--- src/rtl/mem_arb_pkg.sv ---
// Shared types and constants for the two-port memory arbiter.
//   arb_state_t : arbiter FSM state encoding
//   NUM_PORTS   : number of requester ports
//   ERR_DATA    : read data returned to a requester on timeout
package mem_arb_pkg;

   typedef enum logic [1:0] {
      IDLE = 2'd0,
      BUSY = 2'd1,
      RESP = 2'd2
   } arb_state_t;

   localparam int          NUM_PORTS = 2;
   localparam logic [31:0] ERR_DATA  = 32'h0;

endpackage

--- src/rtl/rr_arbiter2.sv ---
// Combinational two-way round-robin pick.
//   req        : request vector, bit n = port n
//   last_grant : index of the port that owned the previous transaction
//   grant      : one-hot winner, 0 when nobody requests
module rr_arbiter2
   import mem_arb_pkg::*;
(
   input  logic [NUM_PORTS-1:0] req,
   input  logic                 last_grant,
   output logic [NUM_PORTS-1:0] grant
);

   always_comb begin
      grant = '0;
      case (req)
         2'b01:   grant = 2'b01;
         2'b10:   grant = 2'b10;
         // contention: the port that did not win last time goes next
         2'b11:   grant = last_grant ? 2'b01 : 2'b10;
         default: grant = '0;
      endcase
   end

endmodule

--- src/rtl/mem_arbiter.sv ---
// Two-port arbiter sharing one variable-latency memory between the CPU
// load/store port (port 0) and the loader/DMA port (port 1). One
// transaction in flight at a time, round-robin grants, timeout abort.
//   clk, reset        : clock and async active-low reset
//   m0_* / m1_*       : requester ports (req/we/addr/wdata in, ack/err/rdata out)
//   mem_*             : memory side (req/we/addr/wdata out, ack/rdata in)
//   busy, grant       : status; grant is the one-hot owner, 0 in IDLE
//
// state | meaning
// ------+----------------------------------------------------------
// IDLE  | no transaction; arbitrate requests each cycle
// BUSY  | mem_req held with latched fields, waiting for mem_ack/timeout
// RESP  | one-cycle ack (and err on timeout) to the granted port
module mem_arbiter
   import mem_arb_pkg::*;
#(
   parameter int ADDR_W  = 32,
   parameter int DATA_W  = 32,
   parameter int TIMEOUT = 255
) (
   input  logic              clk,
   input  logic              reset,
   input  logic              m0_req,
   input  logic              m0_we,
   input  logic [ADDR_W-1:0] m0_addr,
   input  logic [DATA_W-1:0] m0_wdata,
   output logic              m0_ack,
   output logic              m0_err,
   output logic [DATA_W-1:0] m0_rdata,
   input  logic              m1_req,
   input  logic              m1_we,
   input  logic [ADDR_W-1:0] m1_addr,
   input  logic [DATA_W-1:0] m1_wdata,
   output logic              m1_ack,
   output logic              m1_err,
   output logic [DATA_W-1:0] m1_rdata,
   output logic              mem_req,
   output logic              mem_we,
   output logic [ADDR_W-1:0] mem_addr,
   output logic [DATA_W-1:0] mem_wdata,
   input  logic              mem_ack,
   input  logic [DATA_W-1:0] mem_rdata,
   output logic              busy,
   output logic [1:0]        grant
);

   // Timeout fires at the end of the TIMEOUT-th BUSY cycle.
   localparam logic [7:0] TO_LAST = 8'(TIMEOUT - 1);

   arb_state_t                 state;
   logic [7:0]                 cnt;
   logic                       last_grant;
   logic [NUM_PORTS-1:0]       pick;
   logic                       timed_out;

   rr_arbiter2 u_rr (
      .req        ({m1_req, m0_req}),
      .last_grant (last_grant),
      .grant      (pick)
   );

   // mem_ack takes priority over a timeout firing in the same cycle
   assign timed_out = !mem_ack && (cnt >= TO_LAST);

   always_ff @(posedge clk or negedge reset) begin
      if (!reset) begin
         state      <= IDLE;
         cnt        <= '0;
         last_grant <= 1'b1;
         busy       <= 1'b0;
         grant      <= '0;
         mem_req    <= 1'b0;
         mem_we     <= 1'b0;
         mem_addr   <= '0;
         mem_wdata  <= '0;
         m0_ack     <= 1'b0;
         m0_err     <= 1'b0;
         m0_rdata   <= '0;
         m1_ack     <= 1'b0;
         m1_err     <= 1'b0;
         m1_rdata   <= '0;
      end else begin
         m0_ack <= 1'b0;
         m0_err <= 1'b0;
         m1_ack <= 1'b0;
         m1_err <= 1'b0;
         case (state)
            IDLE: begin
               if (pick != '0) begin
                  state      <= BUSY;
                  busy       <= 1'b1;
                  grant      <= pick;
                  last_grant <= pick[1];
                  cnt        <= '0;
                  mem_req    <= 1'b1;
                  mem_we     <= pick[1] ? m1_we    : m0_we;
                  mem_addr   <= pick[1] ? m1_addr  : m0_addr;
                  mem_wdata  <= pick[1] ? m1_wdata : m0_wdata;
               end
            end
            BUSY: begin
               if (cnt != 8'hFF) cnt <= cnt + 8'd1;
               if (mem_ack || timed_out) begin
                  state   <= RESP;
                  mem_req <= 1'b0;
                  m0_ack  <= grant[0];
                  m1_ack  <= grant[1];
                  m0_err  <= grant[0] & timed_out;
                  m1_err  <= grant[1] & timed_out;
                  if (timed_out) begin
                     if (grant[0]) m0_rdata <= DATA_W'(ERR_DATA);
                     if (grant[1]) m1_rdata <= DATA_W'(ERR_DATA);
                  end else if (!mem_we) begin
                     if (grant[0]) m0_rdata <= mem_rdata;
                     if (grant[1]) m1_rdata <= mem_rdata;
                  end
               end
            end
            RESP: begin
               state <= IDLE;
               busy  <= 1'b0;
               grant <= '0;
            end
            default: begin
               state   <= IDLE;
               busy    <= 1'b0;
               grant   <= '0;
               mem_req <= 1'b0;
            end
         endcase
      end
   end

endmodule
--- config.mk ---
export PLATFORM = asap7
export DESIGN_NAME = mem_arbiter
export DESIGN_NICKNAME = d
export VERILOG_FILES = /design/src/rtl/mem_arb_pkg.sv /design/src/rtl/rr_arbiter2.sv /design/src/rtl/mem_arbiter.sv
export SDC_FILE = /design/constraint.sdc
export NUM_CORES = 1
export LEC_CHECK = 0
export BUFFER_PORTS_ARGS = -buffer_cell BUFx2_ASAP7_75t_R
export CAP_MARGIN = 20
export CORE_MARGIN = 1
export CORE_UTILIZATION = 36
export CORNER = TC
export CTS_CLUSTER_DIAMETER = 5
export DETAILED_ROUTE_END_ITERATION = 16
export PLACE_DENSITY = 0.66
export SLEW_MARGIN = 20
export SYNTH_ARGS = -nofsm -noshare
export SYNTH_HDL_FRONTEND = slang
export SYNTH_SLANG_ARGS = --single-unit
--- constraint.sdc ---
# times in ps, capacitances in fF
create_clock -name clk -period 326 [get_ports clk]
set_input_delay 65.2 -clock clk [delete_from_list [all_inputs] [get_ports clk]]
set_output_delay 65.2 -clock clk [all_outputs]
set_load 0.5 [all_outputs]
==> flow_metrics.env, run 1 <==
export IMPL_finalHoldViolCount=0
export IMPL_drtAntennaViolNets=0
export IMPL_placed_cell_area_um2=137
export IMPL_routedWlPerCell_um=2.12
export IMPL_cp_max_fo=93
export IMPL_cts_hold_buffers=11
export IMPL_vdd_drop_max_v=0.00548
export IMPL_die_area_um2=372
export IMPL_io_buffers=303
export IMPL_nets=1372
export IMPL_fillers=1593
export IMPL_drv_slew=0
export IMPL_rr_worst_depth=5
export IMPL_clock_skew_ps=6.58
export IMPL_clk_pin_slew_ps=16
export IMPL_cp_required_ps=391
export IMPL_finalSetupViolations=0
export IMPL_syn_cell_area_um2=108
export IMPL_preCtsSetupSlack_ps=57.8
export IMPL_root_buffer="BUFx4"
export IMPL_tightest_slew_ps=135
export IMPL_area_delta_synth_final_pct=34.2
export IMPL_grt_max_degree=94
export IMPL_synth_async_reset_ratio_pct=100
export IMPL_drv_cap=0
export IMPL_synth_top_area_share_pct=52.1
export IMPL_grt_overflow_total=0
export IMPL_antennaDiodeCount=0
export IMPL_clock_sinks=148
export IMPL_slowest_delay_ps=83
export IMPL_die_h_um=19.3
export IMPL_crit_type="reg -> reg"
export IMPL_wirelength_m2_um=942
export IMPL_drc=0
export IMPL_endpoint_kind="flop"
export IMPL_initial_core_util_pct=36.8
export IMPL_min_period_ps=292
export IMPL_drt_total_wl_mm=2.85
export IMPL_hpwl_mm=2.07
export IMPL_worstPathArrival_ps=357
export IMPL_stdcell_area_um2=145
export IMPL_hp_class="in -> reg"
export IMPL_ys_top_cells_by_count="148 x DFFASRHQNx1, 148 x INVx1, 73 x AO21x1"
export IMPL_gp_congestion=0.580
export IMPL_startpoint_type="flop"
export IMPL_fp_dieW_um=19.3
export IMPL_yosys_register_bits=148
export IMPL_setup_tns_ps=0
export IMPL_clockBufferDepth=2
export IMPL_status="complete, no violations"
export IMPL_cts_tree="built"
export IMPL_cp_slowest_cell="DFFASRHQNx1"
export IMPL_drt_initial_drc_count=283
export IMPL_ys_seq_area_share_pct=52.1
export IMPL_multiInputGateArea_um2=39.6
export IMPL_grt_pass1_vias=8252
export IMPL_dr_pass1_iters=4
export IMPL_grt_pass1_wl_mm=4.29
export IMPL_ys_top_cells_by_area="DFFASRHQNx1 52%, AO32x1 7.1%, OA211x2 7.1%, OA21x2 6.8%, INVx1 6.0%"
export IMPL_hold_slack_ps=5.29
export IMPL_whs_path_depth=2
export IMPL_rsz0062_at_grt="false"
export IMPL_htreeDepth=4
export IMPL_route_m4_wl_um=384
export IMPL_postCtsSetupRepairBufs=0
export IMPL_wl_m3_mm=1.33
export IMPL_timing_slew_headroom_pct=57.9
export IMPL_synth_top_area_cell="DFFASRHQNx1"
export IMPL_vias=8951
export IMPL_rows=63
export IMPL_coreArea_um2=293
export IMPL_power_density_nw_per_um2=19000
export IMPL_avgSynthCellArea_um2=0.143
export IMPL_regArea_um2=56.1
export IMPL_post_route_period_util_pct=89.7
export IMPL_finalWorstSetupSlack_ps=33.6
export IMPL_cts_resized=0
export IMPL_viasPerCell=6.66
export IMPL_max_freq_mhz=3420
export IMPL_ys_flop_type="DFFASRHQNx1"
export IMPL_cp_cell_sequence="AND2x2, OAI21x1, BUFx24, NAND2x1, OA21x2"
export IMPL_synth_distinct_cells=26
export IMPL_ios=304
export IMPL_p_leak_uw=0.0960
export IMPL_grtUsageTotal_pct=9.18
export IMPL_ys_warn_count=1
export IMPL_post_route_util_pct=49.3
export IMPL_clk_latency_ps=85
export IMPL_cts_made_buffers=17
export IMPL_drive_gt1_share_pct=44.0
export IMPL_synthCells=752
[final cells by class]
| cell class | instances | area share (%) |
|---|---|---|
| sequential | 148 | 38.8 |
| tap | 126 | 2.54 |
| tie | 148 | 4.48 |
| timing repair buffer | 353 | 18.4 |
| clock inverter | 11 | 1.07 |
| multi-input combinational | 387 | 27.4 |
| inverter | 150 | 4.56 |
| clock buffer | 21 | 2.71 |
[flip-flops by register name, indices dropped and copies added (netlist names)]
signal / flops
busy: 1
cnt: 8
grant: 2
last_grant: 1
m0_ack: 1
m0_err: 1
m0_rdata: 32
m1_ack: 1
m1_err: 1
m1_rdata: 32
mem_addr: 32
mem_req: 1
mem_wdata: 32
mem_we: 1
state: 2
[worst max-delay path, delay by kind of cell (launching register included)]
kind,cells,cell delay [ps]
flip-flops,1,83
buffers and inverters,1,41
AO/OA/AOI/OAI,2,48
AND/OR/NAND/NOR,2,67
[power by group]
part | switching, uW | internal (uW) | total [uW] | leakage [uW]
logic | 565 | 644 | 1210 | 0.0632
clock network | 231 | 266 | 497 | 0.00717
registers | 145 | 890 | 1030 | 0.0256
[placed cells by master (no fill, tap or decap), types with 2 or more instances in the layout]
cell	count
INVx1	148
INVx3	2
TIEHIx1	148
NOR2x1	5
OA21x2	72
BUFx6f	4
AOI21x1	3
INVx2	2
OR3x1	2
AND3x1	8
BUFx3	14
AO32x1	66
AND2x2	6
AND3x4	2
INVx5	4
NAND2x1	71
AO21x1	73
BUFx10	18
OA211x2	66
DFFASRHQNx1	148
BUFx2	335
OAI21x1	6
BUFx4	2
INVx6	2
[logic make-up (layout without fill, tap and decap cells)]
| logic type | after synthesis | count (layout) | synth area share (%) |
|---|---|---|---|
| simple gates | 99 | 99 | 8.51 |
| buf+inv | 216 | 535 | 11.1 |
| other cells | 1 | 148 | 0.0406 |
| compound gates | 288 | 288 | 28.3 |
| flops | 148 | 148 | 52.1 |
[worst paths after layout]
| path | slack [ps] | endpoint | from |
|---|---|---|---|
| hold / removal | 5 | m0_rdata[22] | mem_rdata[22] |
| hold reg to reg | 66 | m1_ack | grant[1] |
| setup reg to reg | 34 | mem_wdata[21] | state[0] |
| min in group asynchronous | 12 | cnt[7] | reset |
| max in group asynchronous | 229 | mem_wdata[6] | reset |
| setup / recovery | 34 | mem_wdata[21] | state[0] |
[through the flow]
step           instances  power (uW)
2_1_floorplan        899        1850
3_5_place_dp        1281        2260
3_3_place_gp        1281        2250
5_1_grt             1344        2850
6_report            1344        2740
4_1_cts             1324        2760
[metal layers]
metal,GRT usage (%),part of all wire (%)
M6,0,0
M3,17.3,47
M2,19.5,33
M4,4.33,13
M7,0,0
M5,4.36,6.9
Note: power is estimated with default switching activity, not from simulation.
==> run 2: changes to the inputs <==
--- a/config.mk
+++ b/config.mk
@@ -7,6 +7,7 @@
 export LEC_CHECK = 0
 export BUFFER_PORTS_ARGS = -buffer_cell BUFx2_ASAP7_75t_R
 export CAP_MARGIN = 20
+export CORE_ASPECT_RATIO = 2
 export CORE_MARGIN = 1
 export CORE_UTILIZATION = 36
 export CORNER = TC
==> run 2 against run 1 <==
Against the previous run:
- non-clock buffer count shrank 29
- clock skew shrank 1.3 ps
- via count shrank 0.85%
- design area grew 0.57%
- maximum frequency shrank 0.31%
- critical path depth is the same
- clock power grew 30%
- worst hold slack gained 2.7 ps
- combinational power is essentially flat
- first-iteration DRC count grew 12%
- critical endpoint is now mem_addr[8]
- highest routed layer unchanged
==> flow_metrics.env, run 2 (same netlist as run 1, synthesis figures left out) <==
export IMPL_crit_type="reg -> reg"
export IMPL_gp_congestion=0.562
export IMPL_grt_pass1_vias=8405
export IMPL_setup_tns_ps=0
export IMPL_timing_slew_headroom_pct=61.8
export IMPL_rows=90
export IMPL_post_route_period_util_pct=90.0
export IMPL_hpwl_mm=2.13
export IMPL_ios=304
export IMPL_post_route_util_pct=49.0
export IMPL_clock_skew_ps=5.33
export IMPL_finalSetupViolations=0
export IMPL_htreeDepth=4
export IMPL_clock_sinks=148
export IMPL_grt_pass1_wl_mm=4.39
export IMPL_coreArea_um2=297
export IMPL_drtAntennaViolNets=0
export IMPL_vias=8875
export IMPL_io_buffers=303
export IMPL_power_density_nw_per_um2=19800
export IMPL_clk_pin_slew_ps=13
export IMPL_drv_slew=0
export IMPL_final_cell_mix="304 x BUFx2, 148 x INVx1, 148 x DFFASRHQNx1, 148 x TIEHIx1, 73 x AO21x1"
export IMPL_clockBufferDepth=2
export IMPL_hold_slack_ps=8.00
export IMPL_rr_worst_depth=5
export IMPL_fin_cells=1369
export IMPL_startpoint_type="flop"
export IMPL_routedWlPerCell_um=2.09
export IMPL_initial_core_util_pct=36.3
export IMPL_tightest_slew_ps=122
export IMPL_clk_latency_ps=78
export IMPL_antennaDiodeCount=0
export IMPL_die_h_um=26.5
export IMPL_drt_total_wl_mm=2.87
export IMPL_area_delta_synth_final_pct=34.9
export IMPL_drv_cap=0
export IMPL_drt_initial_drc_count=317
export IMPL_cts_tree="built"
export IMPL_finalHoldViolCount=0
export IMPL_rsz0062_at_grt="false"
export IMPL_drive_gt1_share_pct=42.6
export IMPL_grt_overflow_total=0
export IMPL_p_total_uw=2880
export IMPL_grt_max_degree=63
export IMPL_min_period_ps=293
export IMPL_p_leak_uw=0.0971
export IMPL_fillers=1579
export IMPL_status="complete, no violations"
export IMPL_die_area_um2=377
export IMPL_dr_pass1_iters=4
export IMPL_max_freq_mhz=3410
export IMPL_viasPerCell=6.48
export IMPL_cts_hold_buffers=0
export IMPL_cts_resized=0
export IMPL_root_buffer="BUFx8"
export IMPL_vdd_drop_max_v=0.00484
export IMPL_fp_dieW_um=14.2
export IMPL_nets=1343
export IMPL_dp_cells=1337
export IMPL_worstPathArrival_ps=351
export IMPL_postCtsSetupRepairBufs=0
export IMPL_endpoint_kind="flop"
export IMPL_grtUsageTotal_pct=9.30
export IMPL_cp_max_fo=60
export IMPL_cts_made_buffers=17
export IMPL_hp_class="in -> async"
export IMPL_drc=0
export IMPL_cp_required_ps=384
export IMPL_mostFrequentLayoutCell="BUFx2"
run 2: changes by cell type in the layout (fill, tap and decap cells not counted), moves of 2 or more:
cell,previous run,this run
BUFx10,18,3
BUFx16f,0,16
BUFx2,335,304
BUFx6f,4,6
BUFx8,0,2
INVx3,2,4
INVx6,2,0
run 2: final timing paths:
path	from	endpoint	slack, ps
max	state[1]	mem_addr[8]	33
min	reset	m1_rdata[28]	8
max reg2reg	state[1]	mem_addr[8]	33
min reg2reg	grant[1]	m1_ack	67
max in group asynchronous	reset	mem_addr[13]	223
min in group clk	mem_rdata[30]	m1_rdata[30]	10
run 2: area by class of cell:
type	instances	area, um2	share of cell area [%]
clock buffers	22	6.04	4.15
clock inverters	10	0.875	0.602
inverters	150	6.59	4.53
multi-input cells	387	39.6	27.3
flip-flops and latches	148	56.1	38.6
well taps	180	5.25	3.61
tie cells	148	6.47	4.45
repair buffers	324	24.4	16.8
run 2: power by group:
group / total, uW / switching [uW] / leakage (uW) / internal [uW]
registers: 1040 / 145 / 0.0256 / 892
clock network: 645 / 244 / 0.0104 / 402
logic: 1200 / 564 / 0.0610 / 634
run 2: stage by stage:
| step | worst slack, ps | cell area (um2) |
|---|---|---|
| 2_1_floorplan | 74.9 | 114 |
| 3_5_place_dp | 52.8 | 138 |
| 3_3_place_gp | 55.8 | 138 |
| 5_1_grt | 28.8 | 145 |
| 4_1_cts | 47.6 | 145 |
| 6_report | 32.7 | 145 |
run 2: worst max-delay path, stage by stage (launching register included):
cell and delay (ps):
DFFASRHQNx1 91, AND2x2 38, OAI21x1 20, BUFx10 37, NAND2x1 28, OA21x2 25
run 2: routing by layer:
layer  track usage, %  routed length (um)
M7                  0                   0
M6                  0                   0
M5               4.02                 146
M4               5.32                 429
M3               18.5                1370
M2               18.1                 927
==> run 3: changes to the inputs <==
--- a/config.mk
+++ b/config.mk
@@ -13,6 +13,8 @@
 export CORNER = TC
 export CTS_CLUSTER_DIAMETER = 5
 export DETAILED_ROUTE_END_ITERATION = 16
+export GPL_TIMING_DRIVEN = 0
+export MAX_ROUTING_LAYER = M5
 export PLACE_DENSITY = 0.66
 export SLEW_MARGIN = 20
 export SYNTH_ARGS = -nofsm -noshare
==> run 3 against run 2 <==
Against the previous run:
- setup slack better by 20 ps
- largest cell class unchanged
- design area up 2.6%
- critical path type unchanged
- largest power group unchanged
- worst hold slack worse by 3.8 ps
- sequential share of layout area down 0.97 points
- cell count up 3.2%
- power up 2.1%
- combinational power up 5%
==> flow_metrics.env, run 3 (same netlist as run 1, synthesis figures left out) <==
export IMPL_fillers=1587
export IMPL_die_h_um=26.5
export IMPL_worstSetupStartpoint="state[0]"
export IMPL_placed_cell_area_um2=142
export IMPL_ios=304
export IMPL_vdd_drop_max_v=0.00535
export IMPL_root_buffer="BUFx8"
export IMPL_grt_max_degree=54
export IMPL_grt_pass1_vias=8557
export IMPL_slowest_delay_ps=54
export IMPL_cp_required_ps=384
export IMPL_timing_rr_start="state[0]"
export IMPL_crit_family="buffers and inverters"
export IMPL_crit_buf_inv=3
export IMPL_gp_congestion=0.656
export IMPL_setup_tns_ps=0
export IMPL_antennaDiodeCount=0
export IMPL_clk_latency_ps=78
export IMPL_cp_slowest_cell="DFFASRHQNx1"
export IMPL_cts_tree="built"
export IMPL_fp_dieW_um=14.2
export IMPL_stdcell_area_um2=149
export IMPL_startpoint_type="flop"
export IMPL_route_m4_wl_um=416
export IMPL_initial_core_util_pct=36.3
export IMPL_wl_m3_mm=1.56
export IMPL_coreArea_um2=297
export IMPL_cp_max_fo=10
export IMPL_rsz0062_at_grt="false"
export IMPL_clk_pin_slew_ps=15
export IMPL_p_total_uw=2940
export IMPL_power_density_nw_per_um2=19700
export IMPL_grt_pass1_wl_mm=4.57
export IMPL_drtAntennaViolNets=0
export IMPL_die_area_um2=377
export IMPL_viasPerCell=6.35
export IMPL_post_route_period_util_pct=83.8
export IMPL_io_buffers=301
export IMPL_clock_sinks=148
export IMPL_grtUsageTotal_pct=12.9
export IMPL_drv_slew=0
export IMPL_hp_class="in -> async"
export IMPL_grt_overflow_total=0
export IMPL_dr_pass1_iters=6
export IMPL_multiInputGateArea_um2=39.6
export IMPL_area_delta_synth_final_pct=38.4
export IMPL_max_freq_mhz=3660
export IMPL_cts_made_buffers=17
export IMPL_tightest_slew_ps=126
export IMPL_min_period_ps=273
export IMPL_finalSetupViolations=0
export IMPL_timing_slew_headroom_pct=60.6
export IMPL_finalHoldViolCount=0
export IMPL_drt_total_wl_mm=3.08
export IMPL_rows=90
export IMPL_final_cell_mix="353 x BUFx2, 148 x INVx1, 148 x DFFASRHQNx1, 148 x TIEHIx1, 73 x AO21x1"
export IMPL_p_leak_uw=0.102
export IMPL_regArea_um2=56.1
export IMPL_mostFrequentLayoutCell="BUFx2"
export IMPL_clock_skew_ps=5.89
export IMPL_nets=1389
export IMPL_drc=0
export IMPL_clockBufferDepth=2
export IMPL_drv_cap=0
export IMPL_cpMostUsedCell="BUFx3"
export IMPL_hpwl_mm=2.46
export IMPL_top_layer="M5"
export IMPL_worstPathArrival_ps=331
export IMPL_htreeDepth=4
export IMPL_drive_gt1_share_pct=44.7
export IMPL_vias=8969
export IMPL_cp_cell_sequence="BUFx3, AND2x2, OAI21x1, BUFx3, BUFx2, OA21x2"
export IMPL_status="complete, no violations"
export IMPL_wirelength_m2_um=991
export IMPL_endpoint_kind="flop"
export IMPL_crit_type="reg -> reg"
export IMPL_drt_initial_drc_count=304
export IMPL_routedWlPerCell_um=2.18
[run 3: repair_timing]
item,4_1_cts,5_1_grt
endpoints found under the hold margin,5,0
resized for setup,0,0
hold buffers,1,0
setup buffers,0,0
[run 3: final cells by class]
class	instances	area share, %
clock inverters	10	0.606
multi-input cells	387	26.6
clock buffers	20	3.95
plain buffers	66	3.60
tie cells	148	4.34
well taps	180	3.52
flip-flops and latches	148	37.6
inverters	150	4.42
repair buffers	304	15.4
[run 3: where the power goes]
| group | internal (uW) | switching (uW) | leakage (uW) |
|---|---|---|---|
| Combinational | 668 | 596 | 0.0663 |
| Clock | 397 | 247 | 0.0104 |
| Sequential | 892 | 141 | 0.0256 |
[run 3: metrics by stage]
stage | utilization, % | setup WS [ps] | hold slack (ps) | instances
floorplan | - | 74.9 | 38.5 | 899
finish | 50.3 | 52.9 | 4.20 | 1413
CTS | 50.3 | 48.5 | 7.57 | 1413
global route | 50.3 | 39.7 | 5.31 | 1413
detailed placement | 48.0 | 51.1 | 65.0 | 1382
global placement | 47.7 | -122 | 64.0 | 1380
[run 3: routing by layer]
| layer | track usage, % | vias up |
|---|---|---|
| M7 | - | - |
| M1 | - | 3348 |
| M3 | 21.2 | 687 |
| M2 | 18.9 | 4831 |
| M4 | 5.04 | 103 |
| M6 | - | 0 |
| M5 | 3.12 | 0 |
[run 3: final timing paths]
check,end,slack [ps],cells after the start
min in group clk,m1_rdata[31],11,2
max reg2reg,mem_addr[13],53,6
max,mem_addr[13],53,6
max in group asynchronous,last_grant,182,3
min reg2reg,m1_ack,65,1
min,mem_wdata[24],4,2
